$ cat src/rtl/frame_capture_ctrl.sv
// frame_capture_ctrl: arms on request, waits for a vsync falling edge, then
// writes the synchronised comparator sample of every pixel inside the
// CAP_COLS x CAP_ROWS window into display RAM until the next vsync falling
// edge ends the frame.
module frame_capture_ctrl #(
    parameter int CAP_COLS = 256,
    parameter int CAP_ROWS = 256
) (
    input  logic        clock,
    input  logic        reset,
    input  logic        arm,
    input  logic        continuous,
    input  logic        abort,
    input  logic        vsync_in,
    input  logic        visible,
    input  logic [11:0] display_col,
    input  logic [10:0] display_row,
    input  logic [2:0]  sample_in,
    output logic        wr_en,
    output logic [15:0] wr_addr,
    output logic [2:0]  wr_data,
    output logic        busy,
    output logic        done,
    output logic [16:0] wr_count,
    output logic [7:0]  frame_count
);

    typedef enum logic [1:0] {
        IDLE,
        WAIT_VS,
        CAPTURE,
        DONE
    } state_t;

    localparam logic [11:0] COL_LIMIT = 12'(CAP_COLS);
    localparam logic [10:0] ROW_LIMIT = 11'(CAP_ROWS);
    localparam logic [16:0] WR_MAX    = 17'd65536;

    state_t      state;
    logic        vs_s1, vs_s2, vs_s3;
    logic        vs_fall;
    logic [2:0]  smp_s1, smp_s2;
    logic        pix_ok;

    // Two-flop synchronisers plus a registered falling-edge pulse on vsync
    always_ff @(posedge clock or posedge reset) begin
        if (reset) begin
            vs_s1   <= 1'b1;
            vs_s2   <= 1'b1;
            vs_s3   <= 1'b1;
            vs_fall <= 1'b0;
            smp_s1  <= '0;
            smp_s2  <= '0;
        end else begin
            vs_s1   <= vsync_in;
            vs_s2   <= vs_s1;
            vs_s3   <= vs_s2;
            vs_fall <= vs_s3 & ~vs_s2;
            smp_s1  <= sample_in;
            smp_s2  <= smp_s1;
        end
    end

    // Pixel lies inside the capture window
    always_comb begin
        pix_ok = visible && (display_col < COL_LIMIT) && (display_row < ROW_LIMIT);
    end

    // Capture FSM with registered write port, status and counters
    always_ff @(posedge clock or posedge reset) begin
        if (reset) begin
            state       <= IDLE;
            wr_en       <= 1'b0;
            wr_addr     <= '0;
            wr_data     <= '0;
            busy        <= 1'b0;
            done        <= 1'b0;
            wr_count    <= '0;
            frame_count <= '0;
        end else begin
            wr_en <= 1'b0;
            done  <= 1'b0;
            // A write already on the port still counts even if abort arrives now
            if (wr_en && (wr_count != WR_MAX)) begin
                wr_count <= wr_count + 17'd1;
            end
            if (abort) begin
                state <= IDLE;
                busy  <= 1'b0;
            end else begin
                case (state)
                    IDLE: begin
                        if (arm) begin
                            state <= WAIT_VS;
                            busy  <= 1'b1;
                        end
                    end
                    WAIT_VS: begin
                        if (vs_fall) begin
                            state    <= CAPTURE;
                            wr_count <= '0;
                        end
                    end
                    CAPTURE: begin
                        if (pix_ok) begin
                            wr_en   <= 1'b1;
                            wr_addr <= {display_col[7:0], display_row[7:0]};
                            wr_data <= smp_s2;
                        end
                        if (vs_fall) begin
                            state       <= DONE;
                            busy        <= 1'b0;
                            done        <= 1'b1;
                            frame_count <= frame_count + 8'd1;
                        end
                    end
                    DONE: begin
                        if (continuous) begin
                            state <= WAIT_VS;
                            busy  <= 1'b1;
                        end else begin
                            state <= IDLE;
                        end
                    end
                    default: begin
                        state <= IDLE;
                        busy  <= 1'b0;
                    end
                endcase
            end
        end
    end

endmodule

$ cat config.mk
export PLATFORM = asap7
export DESIGN_NAME = frame_capture_ctrl
export DESIGN_NICKNAME = d
export VERILOG_FILES = /design/src/rtl/frame_capture_ctrl.sv
export SDC_FILE = /design/constraint.sdc
export NUM_CORES = 1
export LEC_CHECK = 0
export ABC_CLOCK_PERIOD_IN_PS = 180
export BUFFER_PORTS_ARGS = -buffer_cell BUFx3_ASAP7_75t_R
export CORE_MARGIN = 2
export CORE_UTILIZATION = 48
export CORNER = BC
export CTS_BUF_LIST = BUFx16f_ASAP7_75t_R
export DETAILED_ROUTE_END_ITERATION = 8
export GPL_TIMING_DRIVEN = 0
export PLACE_DENSITY = 0.83
export SKIP_LAST_GASP = 1
export SLEW_MARGIN = 20
export SYNTH_ARGS = -nofsm -noshare
export SYNTH_HDL_FRONTEND = slang
export SYNTH_SLANG_ARGS = --single-unit
$ cat constraint.sdc
# times in ps, capacitances in fF
create_clock -name clock -period 180 [get_ports clock]
set_input_delay 0 -clock clock [delete_from_list [all_inputs] [get_ports clock]]
set_output_delay 0 -clock clock [all_outputs]
set_load 1 [all_outputs]
Word level (Yosys, flattened, before mapping)

Index checks and enable logic that the tools add are counted.

Register bits: 59
Input port bits: 33
Logic and storage cells: 59

Multiplexer cells: 21
Add/subtract/negate cells: 2
Eq/ne operators: 8
$lt $le $gt $ge: 2
Bitwise operators: 3
Reduce and logical (&&, ||, !) cells: 9

Operator list:

| cell                                                                  | count |
|---|---|
| 17-bit 2-to-1 mux                                                     | 4 |
| 17-bit by 1-bit adder with 17-bit output, second input constant       | 1 |
| 17-bit inequality test, second input constant                         | 1 |
| 12-bit by 9-bit < comparator with 1-bit output, second input constant | 1 |
| 3-bit inequality test, second input constant                          | 4 |
| 11-bit by 9-bit < comparator with 1-bit output, second input constant | 1 |
| 1-bit 2-to-1 mux                                                      | 11 |
| 3-bit AND reduction                                                   | 3 |
| 8-bit by 1-bit adder with 8-bit output, second input constant         | 1 |
| 2-bit 2-to-1 mux                                                      | 4 |
| 2-bit case mux with 4 select lines                                    | 1 |
| 2-bit == test, second input constant                                  | 2 |
| 4-bit AND reduction                                                   | 1 |
| 4-bit nonzero test                                                    | 1 |
| 1-bit logical AND                                                     | 3 |
| 1-bit case mux with 3 select lines                                    | 1 |
| 2-bit by 1-bit == test with 1-bit output, second input constant       | 1 |
| 2-bit zero test                                                       | 1 |
| 1-bit NOT                                                             | 2 |
| 1-bit bitwise AND                                                     | 1 |

Longest topological paths before layout

Gate-level depths: netlist of the first run.

Word-level depth: 6
Mapped depth: 6
Gate-level depth less buffers: 4

Least setup slack after synthesis of the first run

Ideal clock, no wire load.

Path kind: reg-to-reg
From: register wr_count[2]
To: register wr_count[11]
Setup slack: -13.0 ps
Arrival: 178.4 ps
Clock period less this slack: 193.0 ps
Cell stages (with the launch flop): 6
Path through: DFFASRHQNx1 -> OR5x1 -> BUFx6f -> OR5x1 -> XNOR2x2 -> AND2x2

Longest elaborated chain between the ends: 6
Elaborated cells on any way between the ends: 7
Classes of those cells: add/sub: 1; eq/ne: 1; mux: 4; reduce/logical: 1

Ends and longest elaborated chain:

| what                                                                                             | line | RTL |
|---|---|---|
| start: declaration                                                                               | 24   | `output logic [16:0] wr_count,` |
| start signal: assignment                                                                         | 85   | `wr_count <= wr_count + 17'd1;` |
| parallel branches: the longest is 2 deep, another holds 17-bit by 1-bit adder with 17-bit output | -    |  |
| 17-bit 2-to-1 mux *                                                                              | 84   | `if (wr_en && (wr_count != WR_MAX)) begin` |
| 17-bit 2-to-1 mux                                                                                | 99   | `if (vs_fall) begin` |
| 17-bit 2-to-1 mux                                                                                | 91   | `case (state)` |
| 17-bit 2-to-1 mux *                                                                              | 87   | `if (abort) begin` |

Every way passes the cells marked *.
A chain may end at the register's enable or synchronous reset.

Worst setup path after layout of the first run

From: register wr_count[3]
To: register wr_count[16]

Same word-level chain as after synthesis.

==> out/metrics.yaml, run 1 <==
gp_congestion: 0.552
final_antenna_net_count: 0
slowest_delay_ps: 41
path_buf_inv: 2
r2r_setup_slack_ps: -8
die_w_um: 13.1
crit_fanout: 8
period_minus_slack_ps: 188
drt-initial-drc-count: 59
crit_path_start_kind: "flip-flop"
endpoint_kind: "flip-flop"
cts_tree: "built"
start_util_pct: 49.4
rows: 33
h-tree-depth: 3
setup_viol: 9
syn-instance-count: 262
wire_per_inst_um: 1.70
fin_worst_skew_ps: 3.58
finalHoldViolCount: 0
synth_cell_types: 31
ys_ff_latch: 59
syn_area_sq_um: 39.7
fin_area_sq_um: 60.0
synth_area_leaders: "DFFASRHQNx1 56%, INVx1 6.5%, OR3x1 5.7%, OA21x2 5.4%, XNOR2x2 4.0%"
grt_pass1_vias: 3062
holdPathStages: 3
postSynth.asyncResetShare_pct: 100
cpMostUsedCell: "BUFx6f"
grt_usage_pct: 6.59
violations: "setup timing"
critPathKind: "reg -> reg"
crit_arrival_ps: 219
tns_ps: -27.9
drv_slew: 0
clk_latency_ps: 38
path_depth: 6
cts_buffer_depth: 2
numPortBuffers: 79
clkSlewWorstSetupHoldPaths_ps: 8
syn-mean-instance-area_sq_um: 0.152
required_ps: 211
nets: 503
p_per_area_nw_per_um2: 20500
crit_family: "simple AND/OR/NAND/NOR gates"
grt-ovfl-total: 0
yosys.area.top_type_share_pct: 56.3
min_period_over_period_pct: 104
peakVddDrop_v: 0.00877
grt_pass1_wl_um: 1450
leakage_nw: 35.0
core-area_sq_um: 80.4
max_freq_mhz: 5320
synthTopCellsByCount: "59 x DFFASRHQNx1, 59 x INVx1, 26 x OR3x1"
setup_ws_ps: -7.84
yosysSeqAreaShare_pct: 56.3
fillers: 404
rsz0062_at_grt: "true"
yosys_warnings: 1
drive_gt1_share_pct: 45.9
root_buffer: "BUFx16f"
numCtsBuffers: 9
avgViaCountPerCell: 5.90
place.detailed.hpwl_um: 656
placed_area_sq_um: 51.7
io_pins: 80
slew_headroom_pct: 75.7
die_h_um: 13.1
route.detailed.drc: 0
num_antenna_cells: 0
dr_total_vias: 3191
clock_sinks: 59
area_delta_synth_final_pct: 51.1
crit_chain: "OR5x1 -> BUFx6f -> OR4x1 -> BUFx6f -> OR3x1 -> AO21x2"
dieArea_sq_um: 171
reg2reg_depth: 6
hold_class: "in -> reg"
worst_pin_slew_ps: 77.9
status: "finished with violations"
first_pass_iters: 4
wirelength_um: 922
synthFlopType: "DFFASRHQNx1"
yosysTopAreaCell: "DFFASRHQNx1"
critPathSlowestCell: "DFFASRHQNx1"
grt_max_degree: 23
drv_cap: 0
-- metrics by stage --
stage                     setup slack, ps  hold slack, ps  utilization (%)  instances  total power, mW
after floorplan                     -10.4           -9.97                -        320            0.417
after CTS                           -4.81           0.633             74.4        539             1.23
after global placement              -23.4           0.216             63.6        465            0.461
after detailed placement            -17.8           0.286             64.3        467            0.467
after global routing                -9.22           0.525             74.7        541             1.26
final                               -7.84            1.07             74.7        541             1.23
-- per-layer routing --
layer / track usage [%] / share of wire [%] / routed length [um] / vias up
M1: - / - / - / 1211
M6: 0 / 0 / 0 / 0
M2: 13.2 / 32 / 298 / 1677
M3: 13.7 / 48 / 444 / 238
M7: 0 / 0 / 0 / -
M4: 2.62 / 11 / 105 / 65
M5: 2.75 / 8.1 / 75 / 0
-- worst min-delay path, stage by stage --
cell and delay, ps:
BUFx3 11, OA21x2 16, OA211x2 21
-- flip-flops by register name, summed over array words and instances, names as in the netlist --
register     flops
frame_count      8
wr_en            1
vs_fall          1
busy             1
wr_addr         16
vs_s2            1
done             1
smp_s1           3
vs_s1            1
state            2
wr_count        17
vs_s3            1
wr_data          3
smp_s2           3
-- cell families (layout without fill, tap and decap cells) --
kind of cell	Yosys count	in the layout	share of synthesized area [%]
AND/OR/NAND/NOR	83	83	19.8
flip-flops	59	59	56.3
buffers and inverters	69	224	8.89
other	1	59	0.110
XOR/XNOR	10	10	4.04
AO/OA/AOI/OAI	40	40	10.8
-- final cells by class --
| cell class | instances | area [sq um] | share of cell area [%] |
|---|---|---|---|
| sequential | 59 | 22.4 | 37.3 |
| tie | 59 | 2.58 | 4.30 |
| inverter | 59 | 2.60 | 4.33 |
| clock buffer | 9 | 2.89 | 4.81 |
| multi-input combinational | 133 | 13.8 | 23.1 |
| buffer | 10 | 1.04 | 1.73 |
| clock inverter | 7 | 0.831 | 1.39 |
| timing repair buffer | 139 | 11.9 | 19.9 |
| tap | 66 | 1.92 | 3.21 |
-- worst paths after layout --
| check | startpoint | endpoint |
|---|---|---|
| max | wr_count[3]$_DFF_PP0_ | wr_count[16]$_DFF_PP0_ |
| min | arm | state[0]$_DFFE_PP0P_ |
| max reg2reg | wr_count[3]$_DFF_PP0_ | wr_count[16]$_DFF_PP0_ |
| min reg2reg | vs_s1$_DFF_PP1_ | vs_s2$_DFF_PP1_ |
| max in group asynchronous | reset | vs_s1$_DFF_PP1_ |
| min in group asynchronous | reset | smp_s1[0]$_DFF_PP0_ |
-- power breakdown --
part	internal, mW	total (mW)	switching [mW]
Combinational	0.0782	0.140	0.0613
Clock	0.477	0.742	0.265
Sequential	0.340	0.350	0.00974
-- what timing repair did --
action,in CTS,in global routing
hold endpoints to repair,45,2
hold buffers,42,2
resized for setup,3,2
setup buffers,14,0
endpoints found under the setup margin,25,16
pin swaps,9,3
-- layout by cell type (no fill, tap or decap), types with 3 or more instances in the layout --
cell / instances
BUFx3: 95
DFFASRHQNx1: 59
TIEHIx1: 59
INVx1: 58
BUFx2: 46
OR3x1: 25
OA21x2: 21
AND3x1: 11
XNOR2x2: 10
OR4x1: 9
BUFx16f: 9
NAND2x1: 8
OR5x1: 6
OR2x2: 6
OAI21x1: 6
AND2x2: 5
OA211x2: 4
AOI21x1: 3
AO21x1: 3
NOR2x1: 3
BUFx6f: 3
INVx5: 3
(Power assumes the default switching activity.)
==> run 2: changes to the inputs <==
--- a/config.mk
+++ b/config.mk
@@ -5,15 +5,15 @@
 export SDC_FILE = /design/constraint.sdc
 export NUM_CORES = 1
 export LEC_CHECK = 0
-export ABC_CLOCK_PERIOD_IN_PS = 180
+export ABC_CLOCK_PERIOD_IN_PS = 210
 export BUFFER_PORTS_ARGS = -buffer_cell BUFx3_ASAP7_75t_R
 export CORE_MARGIN = 2
-export CORE_UTILIZATION = 48
+export CORE_UTILIZATION = 54
 export CORNER = BC
 export CTS_BUF_LIST = BUFx16f_ASAP7_75t_R
 export DETAILED_ROUTE_END_ITERATION = 8
 export GPL_TIMING_DRIVEN = 0
-export PLACE_DENSITY = 0.83
+export PLACE_DENSITY = 0.88
 export SKIP_LAST_GASP = 1
 export SLEW_MARGIN = 20
 export SYNTH_ARGS = -nofsm -noshare
==> constraint.sdc (replaced) <==
# times in ps, capacitances in fF
create_clock -name clock -period 210 [get_ports clock]
set_input_delay 0 -clock clock [delete_from_list [all_inputs] [get_ports clock]]
set_output_delay 0 -clock clock [all_outputs]
set_load 1 [all_outputs]
==> run 2 against run 1 <==
Net effect:
- the flow now finishes without violations
- clock skew is 0.84 ps lower
- final area is 3.7% lower
- worst setup slack better by 13 ps
- hold slack better by 1.2 ps
- first-iteration DRC count is 59% higher
- sequential power is 13% lower
- core utilization is 6.8 points higher
- maximum frequency is 8.2% lower
- critical path depth stayed put
- sequential share of layout area is 1.4 points higher
- count of clock-buffer cells in the layout stayed put
- combinational power is 19% lower
- largest cell class unchanged
==> out/metrics.yaml, run 2 (same netlist as run 1, synthesis figures left out) <==
largest_reg_flops: 17
cts_tree: "built"
cts-hold-fix-buffers: 41
p_clk_share_pct: 58.9
first_pass_iters: 4
reg_top3: "wr_count x17, wr_addr x16, frame_count x8"
wirelength_um: 985
dr_wl_m4_um: 140
status: "completed"
tns_ps: 0
drt-initial-drc-count: 94
hold_class: "in -> reg"
place.detailed.hpwl_um: 683
p_seq_share_pct: 30.0
wire_per_inst_um: 1.90
fin_worst_skew_ps: 2.74
peakVddDrop_v: 0.00656
clock_sinks: 59
setup_ws_ps: 5.27
area_delta_synth_final_pct: 45.5
finalHoldViolCount: 0
core-area_sq_um: 71.0
numPortBuffers: 79
period_minus_slack_ps: 205
min_period_over_period_pct: 97.5
wl_m2_um: 331
drv_slew: 0
p_switching_mw: 0.260
cts_post_setup_buffers_inserted: 0
numCtsBuffers: 9
io_pins: 80
drv_cap: 0
leakage_nw: 32.3
drive_gt1_share_pct: 43.1
grt_pass1_wl_um: 1590
rsz0062_at_grt: "false"
path_depth: 6
die_h_um: 12.6
clkSlewWorstSetupHoldPaths_ps: 8
cpMostUsedCell: "BUFx6f"
nets: 486
endpoint: "wr_count[16]$_DFF_PP0_"
worst_pin_slew_ps: 66.7
required_ps: 240
combPwrFrac_pct: 11.1
grt_usage_pct: 7.75
grt-ovfl-total: 0
slew_headroom_pct: 79.1
start_util_pct: 55.9
crit_arrival_ps: 235
regMostFlops: "wr_count"
die_w_um: 12.6
crit_start: "wr_count[2]$_DFF_PP0_"
max_freq_mhz: 4880
r2r_setup_slack_ps: 5
hold_ws_ps: 2.31
critPathSlowestCell: "DFFASRHQNx1"
grt_pass1_vias: 3037
p_per_area_nw_per_um2: 17500
crit_fanout: 10
grt_max_degree: 23
avgViaCountPerCell: 6.17
switching_share_pct: 25.7
route.detailed.drc: 0
setup_viol: 0
timing.rr.end: "wr_count[16]$_DFF_PP0_"
cellInternalPower_mw: 0.751
h-tree-depth: 3
clk_latency_ps: 36
layout_common_cells: "82 x BUFx3, 59 x INVx1, 59 x DFFASRHQNx1, 59 x TIEHIx1, 45 x BUFx2"
crit_chain: "OR5x1 -> BUFx6f -> OR4x1 -> BUFx6f -> OR3x1 -> AO21x2"
rr_startpoint: "wr_count[2]$_DFF_PP0_"
path_buf_inv: 2
routed-wl-m3_um: 466
gp_congestion: 0.547
cts_buffer_depth: 2
root_buffer: "BUFx16f"
crit_path_start_kind: "flip-flop"
reg2reg_depth: 6
dieArea_sq_um: 158
final_antenna_net_count: 0
critPathKind: "reg -> reg"
slowest_delay_ps: 53
rows: 31
pre_cts_slack_ps: 8.93
cts_resized: 0
crit_family: "simple AND/OR/NAND/NOR gates"
mostFrequentLayoutCell: "BUFx3"
num_antenna_cells: 0
endpoint_kind: "flip-flop"
dr_total_vias: 3204
## run 2: routing by layer
metal	vias to the layer above	track usage, %	share of wire [%]
M5	2	2.92	4.8
M2	1725	16.2	34
M7	-	0	0
M3	254	14.8	47
M1	1176	-	-
M4	47	4.24	14
M6	0	0	0
## run 2: area by class of cell
type	instances	area [sq um]
Multi-Input combinational cell	133	13.8
Buffer	10	0.948
Tap cell	62	1.81
Fill cell	316	13.2
Timing Repair Buffer	122	10.5
Tie cell	59	2.58
Clock buffer	9	2.89
Inverter	59	2.60
Sequential cell	59	22.4
Clock inverter	6	0.350
## run 2: how the worst min path moves through the flow
stage                       from  slack (ps)                endpoint  cells past startpoint
CTS                        reset         0.3  wr_addr[0]$_DFFE_PP0P_                      4
finish                       arm           2    state[0]$_DFFE_PP0P_                      3
global placement    sample_in[1]         0.3     smp_s1[1]$_DFF_PP0_                      1
floorplan           sample_in[0]         -10     smp_s1[0]$_DFF_PP0_                      0
global route                 arm         0.8    state[0]$_DFFE_PP0P_                      3
detailed placement  sample_in[0]         0.3     smp_s1[0]$_DFF_PP0_                      1
## run 2: power by group through the flow
stage | combinational (mW) | clock (mW) | sequential [mW]
finish | 0.113 | 0.596 | 0.303
global route | 0.118 | 0.613 | 0.304
CTS | 0.111 | 0.595 | 0.303
detailed placement | 0.0940 | 0 | 0.307
global placement | 0.0879 | 0 | 0.307
floorplan | 0.0512 | 0 | 0.306
## run 2: stage by stage
stage                     cell area, sq um  std cells  utilization, %  power (mW)
final                                 57.8        519            81.4        1.01
after detailed placement              51.6        463            72.7       0.401
after floorplan                       42.2        320               -       0.357
after global routing                  57.8        519            81.4        1.03
after CTS                             57.8        519            81.4        1.01
after global placement                51.0        461            71.8       0.395
## run 2: worst register-to-register path: stages (launching register included)
cell and delay (ps):
DFFASRHQNx1 53, OR5x1 40, BUFx6f 17, OR4x1 31, BUFx6f 17, OR3x1 24, AO21x2 18
==> run 3: changes to the inputs <==
==> constraint.sdc (replaced) <==
# times in ps, capacitances in fF
create_clock -name clock -period 210 [get_ports clock]
set_input_delay 52.5 -clock clock [delete_from_list [all_inputs] [get_ports clock]]
set_output_delay 52.5 -clock clock [all_outputs]
set_load 1 [all_outputs]
==> run 3 against run 2 <==
Net effect:
- register-to-register slack barely moved
- power fell by 1.2%
- combinational power fell by 21%
- hold slack improved by 13 ps
- global-route usage fell by 1.0 points
- sequential power barely moved
- die area did not move
- sequential share of layout area rose by 2.5 points
- routed wire length fell by 11%
- final area fell by 6.0%
- critical endpoint unchanged
- largest power group unchanged
==> out/metrics.yaml, run 3 (same netlist as run 1, synthesis figures left out) <==
fillers: 349
period_minus_slack_ps: 205
drive_gt1_share_pct: 37.3
place.detailed.hpwl_um: 661
num_antenna_cells: 0
die_w_um: 12.6
numPortBuffers: 79
hold_ws_ps: 15.1
peakVddDrop_v: 0.00703
min_period_over_period_pct: 97.4
setup_viol: 0
area_delta_synth_final_pct: 36.8
reg2reg_depth: 6
clk_latency_ps: 36
mostFrequentLayoutCell: "BUFx3"
slew_headroom_pct: 35.7
cts_buffer_depth: 2
cts_tree: "built"
grt_pass1_vias: 2747
final_antenna_net_count: 0
crit_fanout: 10
reg_top3: "wr_count x17, wr_addr x16, frame_count x8"
h-tree-depth: 3
clkSlewWorstSetupHoldPaths_ps: 8
routed-wl-m3_um: 385
crit_arrival_ps: 234
pre_cts_slack_ps: -14.0
first_pass_iters: 4
wirelength_um: 873
avgViaCountPerCell: 6.23
dieArea_sq_um: 158
status: "completed"
numPlacedInstances: 461
wl_m2_um: 327
critPathKind: "reg -> reg"
maxUsedRoutingLayer: "M5"
root_buffer: "BUFx16f"
worst_pin_slew_ps: 206
dr_total_vias: 2972
layout_common_cells: "82 x BUFx3, 59 x INVx1, 59 x DFFASRHQNx1, 59 x TIEHIx1, 26 x OR3x1"
drv_cap: 0
p_per_area_nw_per_um2: 18400
max_freq_mhz: 4890
grt_max_degree: 60
core-area_sq_um: 71.0
holdPathStages: 1
leakage_nw: 29.9
cts_resized: 0
route.detailed.drc: 0
fin_worst_skew_ps: 2.70
tns_ps: 0
start_util_pct: 55.9
clock_sinks: 59
grt-ovfl-total: 0
cts_post_setup_buffers_inserted: 0
die_h_um: 12.6
finalHoldViolCount: 0
regMostFlops: "wr_count"
numCtsBuffers: 9
wire_per_inst_um: 1.83
cts-hold-fix-buffers: 0
required_ps: 240
r2r_setup_slack_ps: 5
endpoint_kind: "flip-flop"
nets: 443
crit_path_start_kind: "flip-flop"
hold_class: "in -> reg"
drv_slew: 0
drt-initial-drc-count: 82
dr_wl_m4_um: 119
final-instance-count-excl-fill: 477
largest_reg_flops: 17
setup_ws_ps: 5.45
rows: 31
rsz0062_at_grt: "false"
grt_usage_pct: 6.75
io_pins: 80
gp_congestion: 0.553
grt_pass1_wl_um: 1400
==> run 3: changes by cell type in the layout (fill, tap and decap cells not counted), sizes merged <==
cell / delta
BUF: -43
INV: +1
==> run 3: worst paths after layout <==
check,from,endpoint
worst min register to register,smp_s1[1]$_DFF_PP0_,smp_s2[1]$_DFF_PP0_
min in group asynchronous,reset,wr_addr[11]$_DFFE_PP0P_
worst max register to register,wr_count[2]$_DFF_PP0_,wr_count[16]$_DFF_PP0_
worst max-delay path,wr_count[2]$_DFF_PP0_,wr_count[16]$_DFF_PP0_
max in group asynchronous,reset,vs_s1$_DFF_PP1_
worst min-delay path,sample_in[2],smp_s1[2]$_DFF_PP0_
==> run 3: report_power, final <==
part	switching (mW)	leakage (nW)	internal (mW)
sequential	0.0111	6.33	0.292
combinational	0.0434	20.4	0.0462
clock	0.206	3.21	0.400
==> run 3: critical path, cell delays in order, from the launching register on <==
cell and delay, ps:
DFFASRHQNx1 52, OR5x1 39, BUFx6f 17, OR4x1 29
BUFx6f 17, OR3x1 23, AO21x2 18
==> run 3: layout make-up <==
cell class	instances	area (sq um)	share of cell area, %
Clock buffer	9	2.89	5.32
Tap cell	62	1.81	3.33
Inverter	59	2.60	4.78
Sequential cell	59	22.4	41.2
Multi-Input combinational cell	133	13.8	25.3
Buffer	10	0.948	1.74
Timing Repair Buffer	79	6.91	12.7
Clock inverter	7	0.452	0.832
Tie cell	59	2.58	4.75
==> run 3: per-layer routing <==
metal | vias to the layer above | GRT usage [%]
M1 | 1091 | -
M2 | 1624 | 14.9
M3 | 220 | 11.9
M4 | 37 | 4.24
M5 | 0 | 2.36
M6 | 0 | 0
M7 | - | 0
==> run 3: stage by stage <==
| stage | instance area (sq um) | utilization (%) | power (mW) |
|---|---|---|---|
| 2_1_floorplan | 42.3 | - | 0.357 |
| 3_3_place_gp | 51.0 | 71.8 | 0.395 |
| 3_5_place_dp | 51.0 | 71.8 | 0.397 |
| 4_1_cts | 54.3 | 76.5 | 1.00 |
| 5_1_grt | 54.3 | 76.5 | 1.02 |
| 6_report | 54.3 | 76.5 | 0.999 |
